===== src/rtl/interval_timer_ctrl.sv =====
`default_nettype none
`timescale 1ns/1ps
// ============================================================================
//  Module   : interval_timer_ctrl
//  Purpose  : Programmable interval timer controller. A WIDTH-bit up counter
//             advances once every (prescale+1) clocks while running and
//             expires when it reaches the programmed limit. It can run in
//             one-shot or periodic mode, and it drives a sticky interrupt
//             with acknowledge and overrun detection.
//  Ports    :
//    clk           - clock, all state changes on the rising edge
//    reset         - asynchronous, active-high reset
//    cfg_valid     - configuration offered
//    cfg_ready     - configuration can be accepted (not running)
//    cfg_limit     - terminal count value
//    cfg_prescale  - counter advances every cfg_prescale+1 cycles
//    cfg_periodic  - 1 = auto-reload on expiry, 0 = one-shot
//    start         - begin counting from 0 (ignored while running)
//    stop          - halt counting (only while running)
//    busy          - running
//    count         - current counter value
//    expire        - one-cycle registered pulse per expiry
//    irq           - sticky interrupt, cleared by irq_ack
//    irq_ack       - interrupt acknowledge
//    overrun       - sticky: an expiry occurred while irq was still pending
//  Revision : 1.0 - initial release
// ============================================================================
module interval_timer_ctrl #(
  parameter int WIDTH      = 32,
  parameter int PRESCALE_W = 8
) (
  input  logic                  clk,
  input  logic                  reset,
  input  logic                  cfg_valid,
  output logic                  cfg_ready,
  input  logic [WIDTH-1:0]      cfg_limit,
  input  logic [PRESCALE_W-1:0] cfg_prescale,
  input  logic                  cfg_periodic,
  input  logic                  start,
  input  logic                  stop,
  output logic                  busy,
  output logic [WIDTH-1:0]      count,
  output logic                  expire,
  output logic                  irq,
  input  logic                  irq_ack,
  output logic                  overrun
);

  typedef enum logic [1:0] {
    ST_IDLE = 2'd0,
    ST_RUN  = 2'd1,
    ST_DONE = 2'd2
  } state_t;

  state_t                state_q,    state_d;
  logic [WIDTH-1:0]      count_q,    count_d;
  logic [WIDTH-1:0]      limit_q,    limit_d;
  logic [PRESCALE_W-1:0] presc_q,    presc_d;
  logic [PRESCALE_W-1:0] prescale_q, prescale_d;
  logic                  periodic_q, periodic_d;
  logic                  expire_q,   expire_d;
  logic                  irq_q,      irq_d;
  logic                  overrun_q,  overrun_d;

  logic running;
  logic cfg_xfer;
  logic tick;
  logic expiry;

  // Configuration is only accepted while the counter is not running, so the
  // stored limit/prescale can never change underneath an active count.
  assign running  = (state_q == ST_RUN);
  assign cfg_xfer = cfg_valid && !running;

  // A tick is the edge at which the prescaler wraps; the counter only moves
  // on ticks. Expiry is a tick that finds the counter already at the limit,
  // which is what keeps count from ever exceeding limit.
  assign tick     = running && (presc_q == prescale_q);
  assign expiry   = tick && (count_q == limit_q);

  // --------------------------------------------------------------------------
  // State register and datapath flops
  // --------------------------------------------------------------------------
  always_ff @(posedge clk or posedge reset) begin
    if (reset) begin
      state_q    <= ST_IDLE;
      count_q    <= '0;
      limit_q    <= '0;
      presc_q    <= '0;
      prescale_q <= '0;
      periodic_q <= 1'b0;
      expire_q   <= 1'b0;
      irq_q      <= 1'b0;
      overrun_q  <= 1'b0;
    end else begin
      state_q    <= state_d;
      count_q    <= count_d;
      limit_q    <= limit_d;
      presc_q    <= presc_d;
      prescale_q <= prescale_d;
      periodic_q <= periodic_d;
      expire_q   <= expire_d;
      irq_q      <= irq_d;
      overrun_q  <= overrun_d;
    end
  end

  // --------------------------------------------------------------------------
  // Next-state and datapath logic
  // --------------------------------------------------------------------------
  always_comb begin
    state_d    = state_q;
    count_d    = count_q;
    limit_d    = limit_q;
    presc_d    = presc_q;
    prescale_d = prescale_q;
    periodic_d = periodic_q;

    case (state_q)
      ST_RUN: begin
        if (expiry) begin
          // An expiry is always fully processed, even when stop arrives on
          // the same edge; stop then only overrides where we end up.
          presc_d = '0;
          if (periodic_q) begin
            count_d = '0;
          end else begin
            state_d = ST_DONE;
          end
          if (stop) begin
            state_d = ST_IDLE;
          end
        end else if (stop) begin
          // Count and prescaler freeze in place so software can read where
          // the timer was halted.
          state_d = ST_IDLE;
        end else if (tick) begin
          presc_d = '0;
          count_d = count_q + WIDTH'(1);
        end else begin
          presc_d = presc_q + PRESCALE_W'(1);
        end
      end

      default: begin
        // IDLE, DONE (and any unreachable encoding) behave alike: accept a
        // configuration and/or a start. Start uses the configuration written
        // on the same edge because the new values land in the same flops.
        if (cfg_xfer) begin
          limit_d    = cfg_limit;
          prescale_d = cfg_prescale;
          periodic_d = cfg_periodic;
          count_d    = '0;
          presc_d    = '0;
        end
        if (start) begin
          state_d = ST_RUN;
          count_d = '0;
          presc_d = '0;
        end
      end
    endcase
  end

  // --------------------------------------------------------------------------
  // Interrupt, overrun and expire pulse
  // --------------------------------------------------------------------------
  always_comb begin
    expire_d  = expiry;
    irq_d     = irq_q;
    overrun_d = overrun_q;

    if (expiry) begin
      // Setting irq takes priority over an acknowledge on the same edge; the
      // acknowledge still clears overrun because software has now seen it.
      irq_d = 1'b1;
      if (irq_q && !irq_ack) begin
        overrun_d = 1'b1;
      end else if (irq_ack) begin
        overrun_d = 1'b0;
      end
    end else if (irq_ack) begin
      irq_d     = 1'b0;
      overrun_d = 1'b0;
    end
  end

  // --------------------------------------------------------------------------
  // Outputs
  // --------------------------------------------------------------------------
  assign cfg_ready = !running;
  assign busy      = running;
  assign count     = count_q;
  assign expire    = expire_q;
  assign irq       = irq_q;
  assign overrun   = overrun_q;

endmodule
`default_nettype wire

===== config.mk =====
export PLATFORM = asap7
export DESIGN_NAME = interval_timer_ctrl
export DESIGN_NICKNAME = d
export VERILOG_FILES = /design/src/rtl/interval_timer_ctrl.sv
export SDC_FILE = /design/constraint.sdc
export NUM_CORES = 1
export LEC_CHECK = 0
export BUFFER_PORTS_ARGS = -buffer_cell BUFx2_ASAP7_75t_R
export CORE_ASPECT_RATIO = 0.7
export CORE_MARGIN = 1
export CORE_UTILIZATION = 40
export CORNER = TC
export DETAILED_ROUTE_END_ITERATION = 8
export PLACE_DENSITY_LB_ADDON = 0.25
export SLEW_MARGIN = 25
export SYNTH_ARGS = -nofsm -noshare
export SYNTH_HDL_FRONTEND = slang
export SYNTH_SLANG_ARGS = --single-unit
export TNS_END_PERCENT = 1

===== constraint.sdc =====
# times in ps, capacitances in fF
create_clock -name clk -period 820 [get_ports clk]
set_input_delay 164 -clock clk [delete_from_list [all_inputs] [get_ports clk]]
set_output_delay 164 -clock clk [all_outputs]
set_load 0.5 [all_outputs]

==> results of run 1 <==
flip-flops by register name, indices dropped and copies added (netlist names):
name        count
count          32
expire          1
irq             1
limit_q        32
overrun         1
periodic_q      1
presc_q         8
prescale_q      8
state_q         2
worst max path at each step:
stage                                 startpoint               endpoint  slack [ps]  cells after the start
after global placement    presc_q[0]$_DFFE_PP0P_  count[19]$_DFFE_PP0P_         346                      9
after CTS                 presc_q[0]$_DFFE_PP0P_  count[17]$_DFFE_PP0P_         334                      8
after global routing      presc_q[0]$_DFFE_PP0P_  count[17]$_DFFE_PP0P_         317                      8
final                       count[6]$_DFFE_PP0P_  count[21]$_DFFE_PP0P_         329                      8
after floorplan             count[3]$_DFFE_PP0P_  count[30]$_DFFE_PP0P_         425                      7
after detailed placement  presc_q[0]$_DFFE_PP0P_  count[15]$_DFFE_PP0P_         342                      8
logic make-up (layout without fill, tap and decap cells):
| logic type | count (synthesis) | after routing | synth area share (%) |
|---|---|---|---|
| buf+inv | 77 | 160 | 5.88 |
| simple gates | 140 | 140 | 18.2 |
| other cells | 1 | 86 | 0.0619 |
| xor+xnor | 33 | 33 | 7.49 |
| flops | 86 | 86 | 46.2 |
| compound gates | 140 | 140 | 22.2 |
layout make-up:
| type | count | area share [%] |
|---|---|---|
| Timing Repair Buffer | 89 | 8.22 |
| Clock inverter | 6 | 1.03 |
| Sequential cell | 86 | 38.9 |
| Tap cell | 80 | 2.78 |
| Inverter | 55 | 2.90 |
| Tie cell | 86 | 4.49 |
| Clock buffer | 10 | 1.34 |
| Multi-Input combinational cell | 313 | 40.4 |
per-stage QoR:
| stage | hold WS, ps | instances | setup slack [ps] | util [%] | instance area [um2] |
|---|---|---|---|---|---|
| detailed placement | 60.8 | 709 | 342 | 47.9 | 81.9 |
| global route | 62.0 | 725 | 317 | 49.1 | 83.8 |
| finish | 58.8 | 725 | 329 | 49.1 | 83.8 |
| global placement | 59.4 | 707 | 346 | 47.6 | 81.4 |
| CTS | 59.5 | 725 | 334 | 49.1 | 83.8 |
| floorplan | 58.0 | 562 | 425 | - | 74.4 |
cell usage after synthesis, types with 2 or more instances:
| master | count |
|---|---|
| AO21x1 | 23 |
| DFFASRHQNx1 | 86 |
| INVx1 | 54 |
| OAI21x1 | 16 |
| AND2x2 | 20 |
| AO22x2 | 2 |
| OR3x1 | 17 |
| OR5x1 | 2 |
| OR2x2 | 10 |
| AND3x1 | 4 |
| NAND2x1 | 38 |
| OA22x2 | 2 |
| OA21x2 | 52 |
| AND5x1 | 4 |
| NOR2x1 | 20 |
| AO32x1 | 12 |
| AOI21x1 | 14 |
| AOI22x1 | 7 |
| OAI22x1 | 8 |
| OR3x2 | 2 |
| AND4x1 | 10 |
| OR4x1 | 10 |
| XNOR2x2 | 32 |
| BUFx2 | 19 |
cell usage in the layout, fill, tap and decap left out, types with 2 or more instances in the layout:
master / count
OAI22x1: 8
OA22x2: 2
XNOR2x2: 32
AO22x2: 2
DFFASRHQNx1: 86
BUFx3: 4
TIEHIx1: 86
AND5x1: 4
INVx2: 2
BUFx4: 9
OR2x2: 10
NOR2x1: 20
OA21x2: 52
OR4x1: 10
AOI22x1: 7
OAI21x1: 16
AND4x1: 10
INVx5: 2
OR3x2: 2
AO32x1: 12
BUFx2: 83
AND3x1: 4
NAND2x1: 38
INVx6: 2
OR5x1: 2
AND2x2: 20
INVx1: 53
AOI21x1: 14
OR3x1: 17
AO21x1: 23
power breakdown:
group / internal [W] / leakage, nW / switching (W)
combinational: 0.0000591 / 41.8 / 0.0000495
clock: 0.0000299 / 2.20 / 0.0000486
sequential: 0.000120 / 14.3 / 0.0000228
critical path, cell delays in order (launching register included):
cell	delay [ps]
DFFASRHQNx1	87
XNOR2x2	38
AND4x1	31
AND5x1	38
AND4x1	45
AOI21x1	20
AOI211x1	106
NAND2x2	66
OAI22x1	31
per-layer routing:
metal / GRT usage, % / vias up / wire length, um
M3: 13.4 / 351 / 664
M4: 3.70 / 46 / 198
M2: 23.1 / 2873 / 735
M1: - / 1867 / -
M5: 2.00 / 0 / 36
M6: 0 / 0 / 0
M7: 0 / - / 0
==> run_results.csv, run 1 <==
group,metric,value,unit
timing,tightest_slew,222,ps
logic_synthesis,ys.flop_type,"DFFASRHQNx1",
worst_setup_path,cp.required,865,ps
layout,area_growth,18.7,%
cts,postCtsSetupBuffers,0,
floorplanning,coreArea,171,um2
worst_setup_path,reg2reg_slack,329,ps
cts,cts_resized,0,
detailed_routing,drt_iter0_markers,149,
power,ir_drop,1.18,mV
worst_setup_path,worstPathArrival,536,ps
timing,finalSetupViolations,0,
floorplanning,dieArea,235,um2
global_routing,grt_pass1_vias,4467,
global_routing,grt_max_degree,61,
logic_synthesis,yosysTopAreaCell,"DFFASRHQNx1",
cts,cts_hold_buf,0,
global_routing,grt-ovfl-total,0,
cts,clock_latency,67,ps
logic_synthesis,synthCells,477,
cts,h-tree-depth,3,
layout,nets,687,
floorplanning,fp.dieW,17.9,um
cts,cts_buffer_depth,2,
layout,fillerInstances,870,
detailed_routing,avgRoutedWirePerCell,2.26,um
timing,final-hold-violation-count,0,
detailed_routing,drtPass1Iterations,4,
placement,gp_congestion,0.613,
cts,numCtsBuffers,9,
timing,worst_slew_margin_rel,30.5,%
hold_path,whs_endpoint,"irq$_DFFE_PP0P_",
cts,root_buffer,"BUFx4",
hold_path,hold_class,"flop to flop",
timing,rsz0062_at_grt,"no",
logic_synthesis,synth_top_area_share,46.2,%
job,drv_cap,0,
worst_setup_path,reg2reg_depth,8,
cts,cts_sinks,86,
layout,multi_input_area,33.8,um2
timing,setup_tns,0,ps
floorplanning,die_h,13.1,um
detailed_routing,drtAntennaViolNets,0,
logic_synthesis,yosysWarnings,1,
worst_setup_path,cp_max_fo,16,
logic_synthesis,yosys-top-cells-area,"DFFASRHQNx1, OA21x2, XNOR2x2",
run_status,status,"completed",
layout,drive_gt1_share,36.0,%
logic_synthesis,async_flop_share,100,%
hold_path,min_path_cells,1,
timing,drv_slew,0,
placement,numPortBuffers,83,
floorplanning,io-pin-count,84,
placement,dp_hpwl,1.25,mm
logic_synthesis,synth.cell_area,70.6,um2
global_routing,grt_pass1_wl,2.50,mm
worst_setup_path,start_kind,"flop",
layout,seq_area,32.6,um2
floorplanning,std_cell_rows,40,
cts,tritoncts,"done",
timing,fin_crit_sh,59.9,%
timing,fin_crit,491,ps
worst_setup_path,r2r_start,"count[6]$_DFFE_PP0P_",
hold_path,hp-start,"irq$_DFFE_PP0P_",
logic_synthesis,syn-mean-instance-area,0.148,um2
power,power.density,3930,mW/mm2
logic_synthesis,synth-seq-area-share,46.2,%
timing,fmax,2.04,GHz
detailed_routing,via_per_inst,7.09,
logic_synthesis,synth_seq_cells,86,
worst_setup_path,endpoint_kind,"flop",
power,finalPower,0.000330,W
detailed_routing,route.detailed.drc,0,
floorplanning,start_util,41.3,%
layout,antenna-diode-count,0,
cts,clk_pin_slew_worst_paths,27,ps
worst_setup_path,crit_type,"flop to flop",
power,p_leak,58.2,nW
timing,skew,4.95,ps
worst_setup_path,timing.rr.end,"count[21]$_DFFE_PP0P_",
detailed_routing,via_count,5137,
logic_synthesis,synth_cell_type_count,37,
detailed_routing,wirelength,1.64,mm
global_routing,grt.total_usage,8.44,%
Power figures use the tool's default switching activity.
==> inputs of run 2 (changes only) <==
clock period = 400 ps   (was 820 ps; I/O delays follow)
==> run 2 against run 1 <==
Effect of this change: power is 110% higher; clock skew rose by 0.052 ps; non-clock buffer count is 33 higher; sequential cell count is the same; critical path type unchanged; routed wire length rose by 3.5%; clock power is 110% higher; via count up 4.0%; sequential power up 100%; hold slack got worse by 36 ps; die area did not move; critical endpoint is now count[2]$_DFFE_PP0P_.
==> run_results.csv, run 2 (synthesis results as in run 1) <==
group,metric,value,unit
run_status,status,"completed",
cts,clock_latency,67,ps
worst_setup_path,cp_slowest_cell,"DFFASRHQNx1",
detailed_routing,via_per_inst,7.04,
floorplanning,start_util,41.3,%
power,p_leak,64.4,nW
cts,h-tree-depth,3,
power,p_sw,0.000250,W
timing,rsz0062_at_grt,"no",
worst_setup_path,cp_top_family,"simple AND/OR/NAND/NOR gates",
worst_setup_path,reg2reg_depth,9,
layout,multi_input_area,34.0,um2
floorplanning,fp.dieW,17.9,um
timing,setup_tns,0,ps
worst_setup_path,max_stage_delay,76,ps
cts,clk_pin_slew_worst_paths,30,ps
layout,mostFrequentLayoutCells,"DFFASRHQNx1, TIEHIx1, BUFx2, INVx1, OA21x2",
cts,cts_buffer_depth,2,
worst_setup_path,cp_max_fo,12,
power,combinationalPowerShare,35.1,%
detailed_routing,wirelength,1.69,mm
layout,fillerInstances,911,
hold_path,hold_class,"primary input to flop",
power,pwr-share-clk,23.6,%
power,p_sw_share,36.0,%
worst_setup_path,worstPathArrival,453,ps
cts,numCtsBuffers,9,
worst_setup_path,start_kind,"flop",
timing,fin_crit_sh,97.8,%
timing,tightest_slew,184,ps
layout,area_growth,22.6,%
global_routing,grt.total_usage,8.88,%
timing,final-hold-violation-count,0,
cts,cts_sinks,86,
worst_setup_path,crit_chain,"XNOR2x2, AND4x1, AND2x2, AND5x1, AND3x2, AOI211x1, BUFx3, AND2x2, AO22x2",
worst_setup_path,crit_type,"flop to flop",
worst_setup_path,cp_num_cells,9,
worst_setup_path,cp.required,462,ps
timing,skew,5.00,ps
global_routing,grt_pass1_wl,2.60,mm
worst_setup_path,cp_common_cell,"AND2x2",
layout,nets,721,
detailed_routing,avgRoutedWirePerCell,2.23,um
placement,numPortBuffers,83,
layout,drive_gt1_share,39.2,%
cts,root_buffer,"BUFx4",
floorplanning,std_cell_rows,40,
detailed_routing,route.detailed.drc,0,
detailed_routing,via_count,5343,
floorplanning,die_h,13.1,um
layout,antenna-diode-count,0,
job,drv_cap,0,
timing,finalSetupViolations,0,
floorplanning,dieArea,235,um2
placement,gp_congestion,0.588,
worst_setup_path,path_buf_inv,1,
hold_path,min_path_cells,2,
power,power.density,8010,mW/mm2
layout,seq_area,32.6,um2
floorplanning,io-pin-count,84,
detailed_routing,drt_iter0_markers,141,
timing,drv_slew,0,
timing,fin_crit,391,ps
floorplanning,coreArea,171,um2
power,finalPower,0.000693,W
power,pwr-share-seq,41.4,%
cts,cts_hold_buf,0,
global_routing,grt-ovfl-total,0,
global_routing,grt_max_degree,87,
detailed_routing,drtAntennaViolNets,0,
cts,tritoncts,"done",
detailed_routing,drtPass1Iterations,4,
timing,worst_slew_margin_rel,42.5,%
power,p_int,0.000444,W
power,ir_drop,2.41,mV
worst_setup_path,endpoint_kind,"flop",
timing,fmax,2.56,GHz
global_routing,grt_pass1_vias,4623,
placement,dp_hpwl,1.29,mm
## run 2: area by class of cell
type,count,share of cell area [%]
clock buffer,11,1.50
inverter,55,2.81
timing repair buffer,122,11.2
tie,86,4.34
multi-input combinational,314,39.2
clock inverter,5,0.572
tap,80,2.69
sequential,86,37.6
## run 2: what timing repair did
item / CTS / global route
endpoints found under the hold margin: 0 / 0
resized for setup: 0 / 1
setup endpoints to repair: 0 / 9
setup buffers: 0 / 2
## run 2: power by group through the flow
stage | Sequential (W) | Combinational [W] | Clock, W
final | 0.000287 | 0.000243 | 0.000163
after global routing | 0.000289 | 0.000254 | 0.000175
after CTS | 0.000286 | 0.000241 | 0.000166
after detailed placement | 0.000292 | 0.000240 | 0
after global placement | 0.000293 | 0.000238 | 0
after floorplan | 0.000287 | 0.000196 | 0
## run 2: layer usage
| metal | wire length, um | vias up | GRT usage (%) |
|---|---|---|---|
| M1 | - | 1936 | - |
| M2 | 751 | 2943 | 24.6 |
| M3 | 674 | 420 | 13.7 |
| M4 | 227 | 44 | 4.09 |
| M5 | 38 | 0 | 1.99 |
| M6 | 0 | 0 | 0 |
| M7 | 0 | - | 0 |
## run 2: final timing paths
kind                                        startpoint                         to  slack (ps)
worst max register to register  presc_q[4]$_DFFE_PP0P_       count[2]$_DFFE_PP0P_           9
worst min register to register         irq$_DFFE_PP0P_            irq$_DFFE_PP0P_          59
max in group asynchronous                        reset      count[20]$_DFFE_PP0P_         299
worst min-delay path                           irq_ack            irq$_DFFE_PP0P_          22
worst max-delay path            presc_q[4]$_DFFE_PP0P_       count[2]$_DFFE_PP0P_           9
min in group asynchronous                        reset  prescale_q[4]$_DFFE_PP0P_          46
## run 2: stage by stage
stage                     hold WS (ps)  setup WS, ps  std cells  area (um2)  util [%]
final                             22.4          8.82        759        86.6      50.7
after global routing              18.1          2.96        759        86.6      50.7
after CTS                         20.5          7.14        756        86.3      50.5
after detailed placement          61.7          11.5        740        84.5      49.4
after global placement            59.6          16.9        740        84.5      49.4
after floorplan                   58.0          4.71        562        74.4         -
==> inputs of run 3 (changes only) <==
ABC_AREA = 1   (was not set)
GPL_TIMING_DRIVEN = 0   (was not set)
==> run 3 against run 2 <==
Effect of this change: core utilization fell by 3.8 points; power rose by 100%; sequential cell count did not move; worst setup slack improved by 9.1 ps; synthesized area rose by 55%; fmax rose by 2.4%; clock skew rose by 0.13 ps; highest routed layer unchanged.
==> run_results.csv, run 3 <==
group,metric,value,unit
run_status,status,"completed",
timing,worst_slew_margin_rel,66.7,%
detailed_routing,route.detailed.drc,0,
global_routing,grt_pass1_wl,3.60,mm
floorplanning,std_cell_rows,50,
hold_path,hold_class,"primary input to flop",
layout,seq_area,32.6,um2
layout,antenna-diode-count,0,
detailed_routing,dr_wl_m3,1.05,mm
logic_synthesis,synth.cell_area,109,um2
logic_synthesis,synth_cell_type_count,35,
layout,layout_commonest_cell,"NOR2x1",
timing,rsz0062_at_grt,"no",
worst_setup_path,crit_type,"flop to flop",
timing,finalSetupViolations,0,
cts,postCtsSetupBuffers,0,
cts,cts_resized,0,
detailed_routing,avgRoutedWirePerCell,2.26,um
layout,fillerInstances,1422,
detailed_routing,via_count,7001,
logic_synthesis,yosysWarnings,1,
worst_setup_path,cp_max_fo,10,
logic_synthesis,syn-mean-instance-area,0.144,um2
global_routing,grt.total_usage,8.59,%
worst_setup_path,cp_top_family,"simple AND/OR/NAND/NOR gates",
layout,mostFrequentLayoutCells,"NOR2x1, NAND2x1, BUFx2, DFFASRHQNx1, TIEHIx1",
worst_setup_path,start_kind,"flop",
power,p_leak,96.0,nW
floorplanning,die_h,15.8,um
cts,clk_pin_slew_worst_paths,26,ps
global_routing,grt-ovfl-total,0,
logic_synthesis,synth_top_area_share,29.8,%
power,ir_drop,3.98,mV
timing,holdWs,19.5,ps
floorplanning,coreArea,266,um2
logic_synthesis,synthSimpleGateAreaFrac,34.8,%
worst_setup_path,worstPathArrival,433,ps
logic_synthesis,synth_most_common_cell,"NOR2x1",
layout,area_growth,14.0,%
logic_synthesis,synthCells,761,
cts,clock_latency,68,ps
placement,place_inst,1031,
detailed_routing,wl_m2,1.09,mm
layout,fin_cells,1046,
logic_synthesis,yosys-top-cells-area,"DFFASRHQNx1, NOR2x1, XOR2x2",
logic_synthesis,synth_compound_area_share,12.8,%
logic_synthesis,synth_seq_cells,86,
worst_setup_path,cp.required,451,ps
layout,drive_gt1_share,37.1,%
logic_synthesis,synth_comb_area_leader,"simple AND/OR/NAND/NOR gates",
detailed_routing,drt_iter0_markers,168,
timing,fin_crit_sh,95.5,%
cts,numCtsBuffers,9,
layout,multi_input_area,68.5,um2
placement,gp_congestion,0.568,
timing,fin_crit,382,ps
logic_synthesis,ys.flop_type,"DFFASRHQNx1",
logic_synthesis,synth-seq-area-share,29.8,%
floorplanning,start_util,41.1,%
placement,dp_hpwl,1.90,mm
timing,tightest_slew,106,ps
detailed_routing,drtAntennaViolNets,0,
layout,nets,989,
timing,final-hold-violation-count,0,
worst_setup_path,crit_chain,"XOR2x2, NOR2x1, NAND2x1, NOR2x1, NAND2x2, NOR3x2, AOI21x1, BUFx6f, NAND3x1, NAND2x2",
detailed_routing,top_layer_used,"M5",
logic_synthesis,synth_xor_area_share,15.1,%
logic_synthesis,async_flop_share,100,%
logic_synthesis,yosys-top-cells-count,"NOR2x1, NAND2x1, DFFASRHQNx1",
worst_setup_path,cp_slowest_cell,"DFFASRHQNx1",
cts,h-tree-depth,3,
detailed_routing,drtPass1Iterations,4,
floorplanning,fp.dieW,21.8,um
cts,cts_buffer_depth,2,
global_routing,grt_max_degree,34,
placement,numPortBuffers,83,
logic_synthesis,synth_fa_ha_area_share,0,%
detailed_routing,wirelength,2.37,mm
power,power.density,11200,mW/mm2
job,drv_cap,0,
global_routing,grt_pass1_vias,6350,
cts,cts_sinks,86,
logic_synthesis,yosysTopAreaCell,"DFFASRHQNx1",
cts,root_buffer,"BUFx4",
floorplanning,io-pin-count,84,
timing,drv_slew,0,
floorplanning,dieArea,345,um2
cts,tritoncts,"done",
cts,cts_hold_buf,0,
worst_setup_path,path_buf_inv,1,
timing,skew,5.13,ps
detailed_routing,wl_m4,170,um
worst_setup_path,endpoint_kind,"flop",
detailed_routing,via_per_inst,6.69,
timing,fmax,2.62,GHz
worst_setup_path,max_stage_delay,88,ps
[run 3: changes by cell type in the layout (fill, tap and decap cells not counted), sizes merged, moves of 11 or more]
cell and change:
OR3 -18, OA21 -19, NAND2 +99, NAND3 +39, OAI21 +34, AO21 -11
BUF +14, NOR2 +95, XOR2 +66, AO32 -12
[run 3: area by class of cell]
type                    count  share of cell area, %
repair buffers             85                   5.37
inverters                  61                   2.22
plain buffers              48                   4.38
tie cells                  86                   3.02
flip-flops and latches     86                   26.1
clock inverters             1                 0.0701
well taps                 100                   2.34
clock buffers              14                   1.51
multi-input cells         565                   55.0
[run 3: final timing paths]
path                                       start                endpoint  slack [ps]  depth (start not counted)
setup / recovery           count[30]$_DFFE_PP0P_   count[10]$_DFFE_PP0P_          18                         10
hold / removal                           irq_ack       overrun$_DFF_PP0_          20                          2
setup reg to reg           count[30]$_DFFE_PP0P_   count[10]$_DFFE_PP0P_          18                         10
hold reg to reg                  irq$_DFFE_PP0P_         irq$_DFFE_PP0P_          56                          1
max in group asynchronous                  reset   count[24]$_DFFE_PP0P_         266                          4
min in group asynchronous                  reset  state_q[0]$_DFFE_PP0P_          20                          2
[run 3: per-stage QoR]
step | worst slack [ps] | cell area (um2) | setup TNS (ps) | util (%) | total power, W
CTS | 17.4 | 125 | 0 | 46.9 | 0.00140
finish | 17.9 | 125 | 0 | 46.9 | 0.00140
floorplan | 63.6 | 113 | 0 | - | 0.00111
global route | 3.48 | 125 | 0 | 46.9 | 0.00145
detailed placement | 19.1 | 123 | 0 | 46.1 | 0.00122
global placement | -11.2 | 122 | -355 | 45.9 | 0.00122
[run 3: per-layer routing]
metal	global-route usage (%)	vias to the layer above
M1	-	2641
M2	22.4	3994
M5	1.72	0
M3	15.5	308
M7	0	-
M4	2.40	58
M6	0	0
[run 3: kinds of logic (layout without fill, tap and decap cells)]
family | Yosys count | in the layout
xor gates and xnor gates | 102 | 102
buffers and inverters | 109 | 209
DFF | 86 | 86
and+or+nand+nor | 340 | 340
other | 1 | 86
AOI/OAI and AO/OA | 123 | 123
[run 3: worst register-to-register path: stages (launching register included)]
cell and delay (ps):
DFFASRHQNx1 88, XOR2x2 51, NOR2x1 14, NAND2x1 15
NOR2x1 17, NAND2x2 20, NOR3x2 25, AOI21x1 55
BUFx6f 46, NAND3x1 22, NAND2x2 13
[run 3: power breakdown]
part	leakage [nW]	total, W	switching [W]	internal [W]
registers	14.0	0.000422	0.000116	0.000305
logic	79.4	0.000794	0.000431	0.000363
clock network	2.58	0.000180	0.0000904	0.0000897
total	96.0	0.00140	0.000638	0.000758
